===== src/rtl/uart_tx_pkg.sv =====
// Shared state encoding, line-level constants and parity helper for the UART TX framer.
package uart_tx_pkg;

    typedef enum logic [2:0] {
        S_IDLE   = 3'd0,
        S_START  = 3'd1,
        S_DATA   = 3'd2,
        S_PARITY = 3'd3,
        S_STOP   = 3'd4
    } state_t;

    localparam logic START_BIT = 1'b0;
    localparam logic STOP_BIT  = 1'b1;
    localparam logic PAR_EVEN  = 1'b0;
    localparam logic PAR_ODD   = 1'b1;

    // Even parity is the plain XOR of the payload; odd parity is its complement.
    function automatic logic parity_bit(input logic xor_red, input logic par_typ);
        return (par_typ == PAR_ODD) ? ~xor_red : xor_red;
    endfunction

endpackage


===== src/rtl/uart_tx_serializer.sv =====
// LSB-first payload shifter with a bit counter that flags the last payload bit.
module uart_tx_serializer #(
    parameter int DATA_WIDTH = 8,
    localparam int CNT_W = (DATA_WIDTH > 1) ? $clog2(DATA_WIDTH) : 1
) (
    input  logic                  clk,
    input  logic                  rst,
    input  logic                  load,
    input  logic [DATA_WIDTH-1:0] data,
    input  logic                  shift,
    input  logic                  cnt_clr,
    input  logic                  cnt_en,
    output logic                  bit_out,
    output logic                  done
);

    logic [DATA_WIDTH-1:0] sreg;
    logic [CNT_W-1:0]      cnt;

    // bit_out is the next bit to place on the line; shifting consumes it.
    always_ff @(posedge clk or posedge rst) begin
        if (rst) begin
            sreg <= '0;
        end else if (load) begin
            sreg <= data;
        end else if (shift) begin
            sreg <= sreg >> 1;
        end
    end

    always_ff @(posedge clk or posedge rst) begin
        if (rst) begin
            cnt <= '0;
        end else if (cnt_clr) begin
            cnt <= '0;
        end else if (cnt_en && !done) begin
            cnt <= cnt + 1'b1;
        end
    end

    assign bit_out = sreg[0];
    assign done    = (cnt == CNT_W'(DATA_WIDTH - 1));

endmodule


===== src/rtl/uart_tx_frame.sv =====
// UART transmit framer: start bit, LSB-first payload, optional parity, one stop bit.
module uart_tx_frame
    import uart_tx_pkg::*;
#(
    parameter int   DATA_WIDTH = 8,
    parameter logic IDLE_LEVEL = 1'b1
) (
    input  logic                  CLK,
    input  logic                  RST,
    input  logic [DATA_WIDTH-1:0] P_DATA,
    input  logic                  DATA_VALID,
    input  logic                  PAR_EN,
    input  logic                  PAR_TYP,
    output logic                  READY,
    output logic                  BUSY,
    output logic                  TX_OUT,
    output logic [2:0]            STATE_DBG
);

    // Handshake: a byte is taken on a rising edge where DATA_VALID and READY are both
    // high; otherwise the upstream holds P_DATA until READY returns.
    state_t state_q, state_d;
    logic   accept;
    logic   par_en_q, par_bit_q;
    logic   tx_d;
    logic   ser_bit, ser_done;
    logic   in_data;

    assign READY     = (state_q == S_IDLE) || (state_q == S_STOP);
    assign BUSY      = (state_q != S_IDLE);
    assign STATE_DBG = state_q;
    assign accept    = DATA_VALID && READY;
    assign in_data   = (state_q == S_DATA);

    uart_tx_serializer #(.DATA_WIDTH(DATA_WIDTH)) u_ser (
        .clk     (CLK),
        .rst     (RST),
        .load    (accept),
        .data    (P_DATA),
        .shift   ((state_q == S_START) || (in_data && !ser_done)),
        .cnt_clr (state_q == S_START),
        .cnt_en  (in_data),
        .bit_out (ser_bit),
        .done    (ser_done)
    );

    always_comb begin
        state_d = state_q;
        case (state_q)
            S_IDLE:   if (accept) state_d = S_START;
            S_START:  state_d = S_DATA;
            S_DATA:   if (ser_done) state_d = par_en_q ? S_PARITY : S_STOP;
            S_PARITY: state_d = S_STOP;
            S_STOP:   state_d = accept ? S_START : S_IDLE;
            default:  state_d = S_IDLE;
        endcase
    end

    // The line level is chosen from the state being entered so TX_OUT is a plain flop.
    always_comb begin
        tx_d = IDLE_LEVEL;
        case (state_d)
            S_IDLE:   tx_d = IDLE_LEVEL;
            S_START:  tx_d = START_BIT;
            S_DATA:   tx_d = ser_bit;
            S_PARITY: tx_d = par_bit_q;
            S_STOP:   tx_d = IDLE_LEVEL;
            default:  tx_d = IDLE_LEVEL;
        endcase
    end

    // Parity is fixed at accept time from the byte being latched into the shifter.
    always_ff @(posedge CLK or posedge RST) begin
        if (RST) begin
            state_q   <= S_IDLE;
            TX_OUT    <= IDLE_LEVEL;
            par_en_q  <= 1'b0;
            par_bit_q <= 1'b0;
        end else begin
            state_q <= state_d;
            TX_OUT  <= tx_d;
            if (accept) begin
                par_en_q  <= PAR_EN;
                par_bit_q <= parity_bit(^P_DATA, PAR_TYP);
            end
        end
    end

endmodule


===== config.mk =====
export PLATFORM = asap7
export DESIGN_NAME = uart_tx_frame
export DESIGN_NICKNAME = d
export VERILOG_FILES = /design/src/rtl/uart_tx_pkg.sv /design/src/rtl/uart_tx_serializer.sv /design/src/rtl/uart_tx_frame.sv
export SDC_FILE = /design/constraint.sdc
export NUM_CORES = 1
export LEC_CHECK = 0
export ABC_AREA = 1
export BUFFER_PORTS_ARGS = -buffer_cell BUFx2_ASAP7_75t_R
export CORE_ASPECT_RATIO = 1.1
export CORE_UTILIZATION = 56
export CORNER = BC
export DETAILED_ROUTE_END_ITERATION = 12
export GPL_ROUTABILITY_DRIVEN = 0
export HOLD_SLACK_MARGIN = 15.0
export PLACE_DENSITY_LB_ADDON = 0.2
export SLEW_MARGIN = 20
export SYNTH_ARGS = -nofsm -noshare
export SYNTH_HDL_FRONTEND = slang
export SYNTH_SLANG_ARGS = --single-unit

===== constraint.sdc =====
# times in ps, capacitances in fF
create_clock -name CLK -period 220 [get_ports CLK]
set_input_delay 44 -clock CLK [delete_from_list [all_inputs] [get_ports CLK]]
set_output_delay 44 -clock CLK [all_outputs]
set_load 2 [all_outputs]

# Yosys cells after proc, flatten, opt, wreduce, memory -nomap -nowiden
# Index checks and enable logic that the tools add are counted.
dict set report totals {
  reg_bits 17
  out_inout_bits 6
  wordCells 37
  in_bits 13
}
dict set report op_classes {
  bitwise 1
  addsub 1
  n_eq_ne 8
  n_mux 11
  n_reduce_logical 10
}
# operator count
set ops {}
lappend ops {{$mux W8} 2}
lappend ops {{$mux W3} 5}
lappend ops {{$pmux W3 S5} 1}
lappend ops {{$eq A3 B2 Y1 const B} 4}
lappend ops {{$reduce_xor A8 Y1} 1}
lappend ops {{$eq A3 B1 Y1 const B} 2}
lappend ops {{$eq A3 B3 Y1 const B} 2}
lappend ops {{$reduce_bool A2 Y1} 2}
lappend ops {{$add A3 B1 Y3 const B} 1}
lappend ops {{$logic_not A3 Y1} 1}
lappend ops {{$pmux W1 S3} 1}
lappend ops {{$reduce_bool A3 Y1} 1}
lappend ops {{$logic_and A1 B1 Y1} 2}
lappend ops {{$logic_or A1 B1 Y1} 2}
lappend ops {{$mux W1} 2}
lappend ops {{$logic_not A1 Y1} 1}
lappend ops {{$not A1 Y1} 1}

# Longest topological paths before layout
# Gate-level depths: netlist (run 1).
dict set report logic_depth {
  word_depth 7
  mapped_depth 9
  mapped_depth_nobuf 8
}

# Hierarchy
# A second synthesis (run 1) with hierarchy kept.
dict set report unflattened {
  hier_cells 125
  area_unflattened_um2 16.125
}
# mod cells_per_inst area_each_um2 seq_area_each_um2 instances
set by_module_without_submodules {}
lappend by_module_without_submodules {uart_tx_serializer 70 9.127 4.170 1}
lappend by_module_without_submodules {uart_tx_frame 55 6.998 2.274 1}

# Least setup slack after synthesis (run 1)
# Ideal clock, no wire load.
dict set report synth_path {
  path_kind {reg2reg}
  startpoint {register state_q[2], in the netlist STATE_DBG[2]}
  endpoint {register u_ser.sreg[5]}
  period_less_slack_ps 172.0
  t_arrival_ps 166.8
  slack_ps 48.0
  path_buffers 1
  path_stages_with_launch 9
  setup_time_ps 5.2
  required_time_ps 214.8
  path_cell_list {DFFASRHQNx1 INVx3 OR3x2 NAND2x2 NOR2x2 INVx4 BUFx12f NOR2x1 AO21x2}
}
dict set report synth_between {
  elab_chain_cells 4
  word_cells_on_any_way 10
  cone_classes {eq/ne: 3; mux: 1; reduce/logical: 6}
}
# element line
set synth_lines {}
lappend synth_lines {{start: declaration} uart_tx_frame.sv:22} ;# state_t state_q, state_d;
lappend synth_lines {{start signal: assignment} uart_tx_frame.sv:80} ;# state_q <= state_d;
lappend synth_lines {{$eq A3 B3 Y1, or another cell as far along} uart_tx_frame.sv:29} ;# assign READY = (state_q == S_IDLE) || (state_q == S_STOP);
lappend synth_lines {{$logic_or A1 B1 Y1 or $logic_and A1 B1 Y1 (tied branches)} {uart_tx_frame.sv:29, uart_tx_frame.sv:40}}
lappend synth_lines {{$logic_and A1 B1 Y1 or $logic_or A1 B1 Y1 (tied branches)} {uart_tx_frame.sv:32, uart_tx_frame.sv:40}}
lappend synth_lines {{$mux W8 or $reduce_bool A2 Y1 (tied branches)} -}
lappend synth_lines {{end signal: assignment} uart_tx_serializer.sv:25} ;# sreg <= data;
lappend synth_lines {{end signal: assignment} uart_tx_serializer.sv:27} ;# sreg <= sreg >> 1;
lappend synth_lines {{end: declaration} uart_tx_serializer.sv:17} ;# logic [DATA_WIDTH-1:0] sreg;
# Several ways; a longest one is shown, not always the timed one.
# A chain may end at the register's enable or synchronous reset.

# Worst setup path after layout (run 1)
dict set report layout_path {
  startpoint {register state_q[0], in the netlist STATE_DBG[0]}
  endpoint {output port BUSY}
}
dict set report layout_between {
  elab_chain_cells 1
}
# element line
set layout_lines {}
lappend layout_lines {{$reduce_bool A3 Y1} uart_tx_frame.sv:30} ;# assign BUSY = (state_q != S_IDLE);
lappend layout_lines {{end: declaration} uart_tx_frame.sv:15} ;# output logic BUSY,
# No other way between the ends.

==> qor.csv, run 1 <==
stage,metric,value,unit
status,status,"complete, no violations",
synth,Yosys cell types,30,
finish,n_diodes,0,
detailed_routing,WL per Instance,1.259,um
synth,"area leader, netlist",DFFASRHQNx1,
detailed_routing,DRC viols,0,
synth,Synth Area per Inst,0.1402,um2
run,max_cap viols,0,
floorplan,Die W,7.048,um
detailed_routing,drt pass-1 iters,3,
sta,max frequency,5.466,GHz
finish,Finished Layout Cells,189,
detailed_routing,vias per cell,5.397,
sta,final setup TNS,0,ps
synth,post-synthesis register bit count,17,
floorplan,initial core utilization,57.90,%
synth,Yosys warning count,1,
grt,largest net degree at the start of global routing,18,
synth,"Top FF cell, synth",DFFASRHQNx1,
critical_path,CP Class,flip-flop to output port,
synth,fraction of registers with async set/reset,100.0,%
sta,min Tclk post-route,182.9,ps
cts,Root Driver,BUFx2,
finish,Area growth syn-to-layout,21.54,%
sta,period utilisation layout,83.16,%
synth,adder and majority cell fraction of the synthesized area,0,%
grt,Total GRT Usage,5.887,%
sta,"Setup violations, final",0,
synth,Cells after Synth,112,
synth,top post-synthesis cells by area,"DFFASRHQNx1 41%, AO21x1 9.5%, NOR2x1 8.4%",
detailed_routing,M4 wire length,18,um
grt,number of global-route vias before repair,1021,
placed_design,dpl cells,185,
placed_design,I/O Buffers,18,
cts,TritonCTS Buffers,3,
finish,share of layout cells above drive strength 1,33.56,%
cts,hold_buf cts,0,
pwr,Max VDD drop,0.01129,V
placed_design,post-DP HPWL,197,um
floorplan,Die ar.,53.23,um2
floorplan,Core Area,27.12,um2
cts,clock tree buffer depth,2,
sta,RSZ-0062 raised after global routing,false,
synth,sequential share of the synthesized area,41.04,%
finish,Nets,163,
pwr,Power Density,34320,nW/um2
synth,top cell type's share of synthesized area,41.04,%
cts,Clock Latency Late Sink,33,ps
cts,setup repair bufs after CTS,0,
sta,Worst Tran Pin Value,55.10,ps
floorplan,Top-Level Pins,19,
detailed_routing,Final ANT Viol Nets,0,
detailed_routing,DR iter-0 viols,6,
grt,grt ovf,0,
critical_path,worst endpoint required time,176,ps
synth,Netlist Area Pre-Place,15.70,um2
critical_path,crit path launch type,flip-flop,
synth,Simple-Gate Fraction of Synth Area,25.26,%
critical_path,Critical Path AT,139,ps
synth,xor and xnor fraction of the mapped netlist area,8.171,%
detailed_routing,WL M2,85,um
critical_path,crit end category,output port,
critical_path,"critical path fanouts, max",5,
pwr,Lkg Pwr,9.443,nW
synth,largest family of logic cells by synthesized area,simple AND/OR/NAND/NOR gates,
cts,clk sinks,17,
sta,Rel. slew slack,82.78,%
synth,most frequent cells after synthesis,"17 x AO21x1, 17 x DFFASRHQNx1, 15 x NOR2x1, 12 x INVx1, 9 x NAND2x1",
cts,htree depth,1,
floorplan,Row Count,20,
sta,final slew viol count,0,
detailed_routing,DR vias,1020,
cts,CTS tree,done,
floorplan,Die Y,7.553,um
sta,Fin Clk Skew,2.156,ps
finish,Fill cells,149,
grt,first-pass GRT wire length,406,um
cts,Clock transition at path regs,22,ps
detailed_routing,WL M3,121,um
sta,final hold violations,0,
synth,Compound-Gate Fraction of Synth Area,17.73,%
detailed_routing,Post-Route WL,238,um
cts,post_cts resized,0,
hold_path,type of the most critical hold path,primary input to flip-flop,
logic make-up (layout without fill, tap and decap cells):
family	count (synthesis)	in the layout
buffers and inverters	18	39
other	1	17
and+or+nand+nor	40	40
AOI/OAI and AO/OA	28	28
DFF	17	17
xor gates and xnor gates	8	8
where the power goes:
group,switching (mW),internal (mW),leakage (nW)
Combinational,0.180,0.163,7.19
Clock,0.0380,0.0491,0.359
Sequential,0.0433,0.181,1.89
Total,0.261,0.394,9.44
worst paths after layout:
| path | from | endpoint | slack [ps] | cells after the start |
|---|---|---|---|---|
| min in group asynchronous | RST | u_ser.cnt[1] | 25 | 3 |
| worst min register to register | u_ser.sreg[0] | TX_OUT | 48 | 3 |
| max in group asynchronous | RST | TX_OUT | 169 | 3 |
| worst max-delay path | STATE_DBG[0] | BUSY | 37 | 3 |
| worst max register to register | STATE_DBG[2] | u_ser.sreg[5] | 44 | 7 |
| worst min-delay path | PAR_EN | par_en_q | 22 | 2 |
flip-flops by register name, indices dropped and copies added (netlist names):
| register | count |
|---|---|
| u_ser.cnt | 3 |
| TX_OUT | 1 |
| par_en_q | 1 |
| par_bit_q | 1 |
| u_ser.sreg | 8 |
| STATE_DBG | 3 |
metal layers:
layer | GRT usage, % | share of wire, %
M4 | 1.962 | 7.6
M5 | 2.895 | 5.0
M7 | 0 | 0
M3 | 11.58 | 51
M2 | 12.57 | 36
M6 | 0 | 0
worst max-delay path, cell delays in order (launching register included):
cell	delay, ps
DFFASRHQNx1	55
AND2x2	25
NAND2x1	8
BUFx2	17
area by class of cell:
class                   instances  area (um2)  area share, %
multi-input cells              76       8.034          42.09
repair buffers                 20       1.487          7.792
inverters                      15      0.7582          3.973
well taps                      40       1.166          6.112
tie cells                      17      0.7436          3.896
flip-flops and latches         17       6.444          33.77
clock buffers                   4      0.4520          2.368
per-stage QoR:
| stage | area, um2 | hold WS [ps] | setup WS (ps) | power (mW) | utilization, % |
|---|---|---|---|---|---|
| 6_report | 19.09 | 22.33 | 37.06 | 0.6551 | 70.38 |
| 3_3_place_gp | 18.63 | 49.27 | 50.49 | 0.5663 | 68.71 |
| 3_5_place_dp | 18.63 | 48.61 | 48.82 | 0.5722 | 68.71 |
| 4_1_cts | 19.09 | 21.83 | 37.53 | 0.6569 | 70.38 |
| 5_1_grt | 19.09 | 20.32 | 31.63 | 0.6779 | 70.38 |
| 2_1_floorplan | 16.40 | 45.84 | 47.99 | 0.5469 | - |
cells in the final DEF, fill, tap and decap left out, types with 3 or more instances in the layout:
master and count:
BUFx2 21, DFFASRHQNx1 17, TIEHIx1 17, AO21x1 17
NOR2x1 15, INVx1 12, NAND2x1 9, XOR2x2 6
AND2x2 4, AOI21x1 3
Power figures use the tool's default switching activity.
==> run 2: changes to the inputs <==
--- a/config.mk
+++ b/config.mk
@@ -5,10 +5,10 @@
 export SDC_FILE = /design/constraint.sdc
 export NUM_CORES = 1
 export LEC_CHECK = 0
-export ABC_AREA = 1
+export ABC_AREA = 0
 export BUFFER_PORTS_ARGS = -buffer_cell BUFx2_ASAP7_75t_R
 export CORE_ASPECT_RATIO = 1.1
-export CORE_UTILIZATION = 56
+export CORE_UTILIZATION = 50
 export CORNER = BC
 export DETAILED_ROUTE_END_ITERATION = 12
 export GPL_ROUTABILITY_DRIVEN = 0
==> constraint.sdc (replaced) <==
# times in ps, capacitances in fF
create_clock -name CLK -period 160 [get_ports CLK]
set_input_delay 32 -clock CLK [delete_from_list [all_inputs] [get_ports CLK]]
set_output_delay 32 -clock CLK [all_outputs]
set_load 2 [all_outputs]
==> qor.csv, run 2 <==
stage,metric,value,unit
status,status,"complete, but fails checks",
status,failing checks,negative setup slack,
cts,Clock transition at path regs,24,ps
floorplan,Core Area,29.70,um2
placed_design,post-DP HPWL,238,um
critical_path,"critical path fanouts, max",4,
finish,"commonest cells after routing, fill and taps aside","26 x BUFx3, 21 x BUFx2, 17 x DFFASRHQNx1, 17 x TIEHIx1, 10 x NAND2x1",
sta,Hold WS,18.52,ps
synth,Netlist Area Pre-Place,15.43,um2
detailed_routing,DRC viols,0,
synth,post-synthesis register bit count,17,
synth,"area leader, netlist",DFFASRHQNx1,
finish,share of layout cells above drive strength 1,60.71,%
detailed_routing,WL per Instance,1.581,um
sta,setup slack after layout,-14.91,ps
pwr,Power Density,59960,nW/um2
placed_design,dpl cells,191,
placed_design,I/O Buffers,18,
critical_path,family with the most delay on the worst path,compound AO/OA/AOI/OAI gates,
pwr,Max VDD drop,0.03042,V
finish,Finished Layout Cells,210,
floorplan,Die W,7.295,um
detailed_routing,Final ANT Viol Nets,0,
critical_path,CP Class,flip-flop to flip-flop,
detailed_routing,drt pass-1 iters,3,
synth,Yosys cell types,28,
synth,fraction of registers with async set/reset,100.0,%
synth,top post-synthesis cells by area,"DFFASRHQNx1 42%, AO31x2 11%, NAND2x1 10%",
detailed_routing,DR iter-0 viols,17,
critical_path,crit-path cells,"BUFx3, INVx5, OA211x2, OA21x2, BUFx6f, NAND2x2, AO31x2",
finish,footprint of the multi-input gates,8.661,um2
synth,Synth Area per Inst,0.1558,um2
finish,FF/Latch Area,6.444,um2
floorplan,initial core utilization,51.94,%
finish,Biggest register,u_ser.sreg,
synth,Yosys warning count,1,
detailed_routing,vias per cell,5.357,
synth,top cell type's share of synthesized area,41.78,%
synth,most frequent cells after synthesis,"18 x NAND2x1, 17 x DFFASRHQNx1, 9 x AND2x2, 7 x AO31x2",
finish,Nets,182,
cts,Root Driver,BUFx2,
grt,first-pass GRT wire length,522,um
critical_path,CP Buf/Inv Count,3,
detailed_routing,Post-Route WL,332,um
sta,max frequency,5.717,GHz
sta,min Tclk post-route,174.9,ps
cts,TritonCTS Buffers,3,
grt,number of global-route vias before repair,1155,
hold_path,type of the most critical hold path,primary input to flip-flop,
floorplan,Top-Level Pins,19,
finish,Final Util,77.12,%
run,max_cap viols,0,
critical_path,worst endpoint required time,182,ps
floorplan,Die ar.,57.08,um2
critical_path,crit path launch type,flip-flop,
synth,top-count cell post-synth,NAND2x1,
finish,n_diodes,0,
grt,grt ovf,0,
detailed_routing,DR vias,1125,
cts,htree depth,1,
synth,"Top FF cell, synth",DFFASRHQNx1,
sta,period utilisation layout,109.3,%
synth,Cells after Synth,99,
sta,Fin Clk Skew,3.079,ps
sta,final slew viol count,0,
cts,Clock Latency Late Sink,34,ps
pwr,Tot Pwr,1.373,mW
pwr,Lkg Pwr,13.60,nW
floorplan,Row Count,21,
sta,Worst Tran Pin Value,56.19,ps
sta,"Setup violations, final",15,
synth,sequential share of the synthesized area,41.78,%
sta,Rel. slew slack,82.44,%
finish,"most common cell after layout, fill and taps aside",BUFx3,
grt,largest net degree at the start of global routing,11,
cts,CTS tree,done,
sta,RSZ-0062 raised after global routing,true,
sta,final hold violations,0,
finish,Area growth syn-to-layout,48.48,%
finish,Fill cells,130,
floorplan,Die Y,7.825,um
grt,Total GRT Usage,7.493,%
critical_path,maximum single-stage delay on the critical path,47,ps
critical_path,Critical Path AT,197,ps
cts,clk sinks,17,
critical_path,Critical-path top delay cell,DFFASRHQNx1,
cts,clock tree buffer depth,2,
finish,max FFs per register,8,
critical_path,crit end category,flip-flop,
==> run 2: routing by layer <==
| layer | global-route usage, % | wire length, um | vias up |
|---|---|---|---|
| M1 | - | - | 451 |
| M2 | 16.45 | 123 | 618 |
| M3 | 15.72 | 176 | 43 |
| M4 | 1.731 | 20 | 13 |
| M5 | 2.666 | 11 | 0 |
| M6 | 0 | 0 | 0 |
| M7 | 0 | 0 | - |
==> run 2: what timing repair did <==
action | 4_1_cts | 5_1_grt
hold buffers | 4 | 0
setup buffers | 11 | 1
gates resized for setup | 12 | 8
endpoints found under the hold margin | 10 | 0
endpoints found under the setup margin | 16 | 16
pin swaps | 8 | 3
==> run 2: kinds of logic (layout without fill, tap and decap cells) <==
kind of cell    count (synthesis)  count (layout)  synth area share (%)
simple gates                   38              38                 22.12
other cells                     1              17                0.2836
flops                          17              17                 41.78
xor+xnor                        8               8                 8.318
buf+inv                        13              66                 5.766
compound gates                 22              22                 21.74
==> run 2: worst register-to-register path, stage by stage, from the launching register on <==
cell         delay [ps]
DFFASRHQNx1          47
BUFx3                19
INVx5                 5
OA211x2              28
OA21x2               23
BUFx6f               18
NAND2x2               9
AO31x2               16
==> run 2: cell type report <==
class | instances | area share [%]
Clock buffer | 4 | 1.973
Inverter | 9 | 2.228
Multi-Input combinational cell | 68 | 37.81
Sequential cell | 17 | 28.13
Tap cell | 42 | 5.347
Tie cell | 17 | 3.246
Timing Repair Buffer | 53 | 21.26
==> run 2: worst paths after layout <==
path,from,end,slack (ps),cells after the start
min in group asynchronous,RST,u_ser.cnt[0],19,3
worst min-delay path,P_DATA[1],u_ser.sreg[1],19,3
max in group asynchronous,RST,u_ser.sreg[7],97,4
worst max register to register,STATE_DBG[1],u_ser.sreg[1],-15,7
worst max-delay path,STATE_DBG[1],u_ser.sreg[1],-15,7
worst min register to register,u_ser.cnt[1],u_ser.cnt[1],53,2
==> run 2: where the power goes <==
group          internal (mW)  switching (mW)  leakage (nW)  total (mW)
clock                 0.0676          0.0541         0.359       0.122
combinational          0.495           0.398          11.3       0.893
sequential             0.280          0.0780          1.97       0.358
total                  0.843           0.530          13.6        1.37
==> run 2: through the flow <==
| step | setup slack [ps] | setup TNS, ps | area, um2 |
|---|---|---|---|
| 6_report | -14.91 | -160.2 | 22.91 |
| 5_1_grt | -17.85 | -204.5 | 22.91 |
| 4_1_cts | -14.86 | -132.8 | 22.56 |
| 3_5_place_dp | -13.64 | -134.7 | 20.44 |
| 3_3_place_gp | -13.63 | -142.2 | 20.44 |
| 2_1_floorplan | -10.79 | -84.29 | 16.55 |
==> run 3: changes to the inputs <==
--- a/config.mk
+++ b/config.mk
@@ -14,6 +14,7 @@
 export GPL_ROUTABILITY_DRIVEN = 0
 export HOLD_SLACK_MARGIN = 15.0
 export PLACE_DENSITY_LB_ADDON = 0.2
+export REMOVE_ABC_BUFFERS = 1
 export SLEW_MARGIN = 20
 export SYNTH_ARGS = -nofsm -noshare
 export SYNTH_HDL_FRONTEND = slang
==> qor.csv, run 3 (synthesis gave the netlist of run 2 again) <==
stage,metric,value,unit
status,status,"complete, but fails checks",
status,failing checks,negative setup slack,
critical_path,CP Class,flip-flop to flip-flop,
finish,fin area,21.88,um2
finish,max FFs per register,8,
critical_path,FF-to-FF Start,STATE_DBG[1],
cts,TritonCTS Buffers,3,
sta,RSZ-0062 raised after global routing,true,
placed_design,placed cell area,20.08,um2
pwr,Lkg Pwr,12.41,nW
critical_path,Critical-path top delay cell,DFFASRHQNx1,
pwr,Psw,0.4693,mW
finish,Biggest register,u_ser.sreg,
pwr,Clk pwr share,6.7,%
finish,Fill cells,145,
cts,clock tree buffer depth,2,
grt,number of global-route vias before repair,1094,
detailed_routing,Final ANT Viol Nets,0,
placed_design,I/O Buffers,18,
detailed_routing,WL M2,109,um
grt,first-pass GRT wire length,472,um
placed_design,post-DP HPWL,225.8,um
sta,final slew viol count,0,
detailed_routing,vias per cell,5.590,
sta,"Setup violations, final",15,
cts,Clock Latency Late Sink,33,ps
floorplan,initial core utilization,51.94,%
pwr,Max VDD drop,0.02824,V
floorplan,Die ar.,57.08,um2
finish,"most common cell after layout, fill and taps aside",BUFx2,
pwr,P_int,0.7612,mW
critical_path,crit-path cells,"BUFx6f, BUFx4f, OR4x1, OR3x1, OA22x2, OAI21x1",
hold_path,type of the most critical hold path,primary input to flip-flop,
sta,Fin Clk Skew,2.381,ps
critical_path,origin of the worst setup path,STATE_DBG[1],
finish,share of layout cells above drive strength 1,53.37,%
pwr,Net Sw Frac,38.14,%
placed_design,"worst slack, placed",-2.918,ps
floorplan,Top-Level Pins,19,
cts,Root Driver,BUFx2,
cts,htree depth,1,
sta,period utilisation layout,105.2,%
critical_path,crit path launch type,flip-flop,
floorplan,Die Y,7.825,um
hold_path,HP Start,P_DATA[5],
finish,Area growth syn-to-layout,41.87,%
cts,CTS tree,done,
run,max_cap viols,0,
critical_path,crit end category,flip-flop,
sta,setup slack after layout,-8.351,ps
sta,min Tclk post-route,168.4,ps
detailed_routing,M4 wire length,21,um
detailed_routing,DR vias,1146,
finish,n_diodes,0,
critical_path,maximum single-stage delay on the critical path,45,ps
critical_path,Critical Path AT,190,ps
grt,largest net degree at the start of global routing,12,
detailed_routing,DRC viols,0,
floorplan,Die W,7.295,um
sta,Worst Tran Pin Value,67.95,ps
finish,"commonest cells after routing, fill and taps aside","21 x BUFx2, 20 x BUFx3, 18 x NAND2x1",
critical_path,family with the most delay on the worst path,simple AND/OR/NAND/NOR gates,
sta,max frequency,5.940,GHz
critical_path,"critical path fanouts, max",5,
cts,Clock transition at path regs,22,ps
grt,grt ovf,0,
finish,Nets,177,
floorplan,Row Count,21,
sta,final hold violations,0,
detailed_routing,drt pass-1 iters,2,
pwr,Comb power frac,65.3,%
grt,Total GRT Usage,6.724,%
critical_path,CP Buf/Inv Count,2,
cts,clk sinks,17,
pwr,Power Density,56220,nW/um2
floorplan,Core Area,29.70,um2
detailed_routing,DR iter-0 viols,7,
sta,Rel. slew slack,78.77,%
pwr,Flop pwr share,28.0,%
detailed_routing,WL per Instance,1.424,um
detailed_routing,WL M3,149,um
detailed_routing,Post-Route WL,292,um
critical_path,worst endpoint required time,182,ps
==> run 3: changes by cell type in the layout (fill, tap and decap cells not counted) <==
cell     previous run  this run
AND3x1              1         2
OR3x1               1         2
OR3x2               1         0
BUFx4f              1         3
AND3x2              1         0
BUFx12              1         0
BUFx3              26        20
NAND2x2             9         1
NAND2x1            10        18
==> run 3: worst paths after layout <==
check                      slack (ps)  cells after the start             to
max                                -8                      6         TX_OUT
min in group asynchronous          22                      3  u_ser.sreg[1]
min reg2reg                        51                      2         TX_OUT
min                                20                      3  u_ser.sreg[5]
max in group asynchronous          91                      4   u_ser.cnt[1]
max reg2reg                        -8                      6         TX_OUT
==> run 3: cell type report <==
cell class / instances / area, um2 / area share [%]
repair buffers: 48 / 4.505 / 20.59
inverters: 9 / 0.5103 / 2.332
tie cells: 17 / 0.7436 / 3.398
well taps: 42 / 1.225 / 5.596
clock buffers: 4 / 0.2916 / 1.332
flip-flops and latches: 17 / 6.444 / 29.45
multi-input cells: 68 / 8.165 / 37.31
==> run 3: through the flow <==
stage               setup TNS [ps]  total power [mW]  hold WS, ps  utilization, %  std cells
finish                      -83.30             1.230        19.98           73.69        205
global route                -125.8             1.267        18.88           73.69        205
CTS                         -52.81             1.193        19.75           72.21        203
detailed placement          -17.20             1.048        47.39           67.60        189
global placement            -3.118             1.037        47.08           67.60        189
floorplan                   -141.3            0.8401        36.56               -        111
==> run 3: routing by layer <==
metal / global-route usage, % / vias up / share of wire [%]
M1: - / 441 / -
M2: 14.88 / 639 / 37
M3: 13.40 / 51 / 51
M4: 2.257 / 15 / 7.2
M5: 2.513 / 0 / 3.8
M6: 0 / 0 / 0
M7: 0 / - / 0
==> run 3: worst reg2reg max path: cells and delay by family (launching register included) <==
kind            cells  stage delay (ps)
buf+inv             2               34
compound gates      2               27
flops               1               45
simple gates        2               50
==> run 3: repair_timing <==
item,4_1_cts,5_1_grt
hold endpoints to repair,11,0
gates resized for setup,8,9
pin swaps,4,5
endpoints found under the setup margin,12,18
hold buffers,4,0
setup buffers,6,2
==> run 3: power groups by stage <==
| stage | clock, mW | combinational, mW | sequential, mW |
|---|---|---|---|
| 3_5_place_dp | 0 | 0.696 | 0.352 |
| 5_1_grt | 0.0885 | 0.830 | 0.348 |
| 3_3_place_gp | 0 | 0.686 | 0.351 |
| 4_1_cts | 0.0841 | 0.765 | 0.343 |
| 6_report | 0.0830 | 0.803 | 0.344 |
| 2_1_floorplan | 0 | 0.473 | 0.367 |
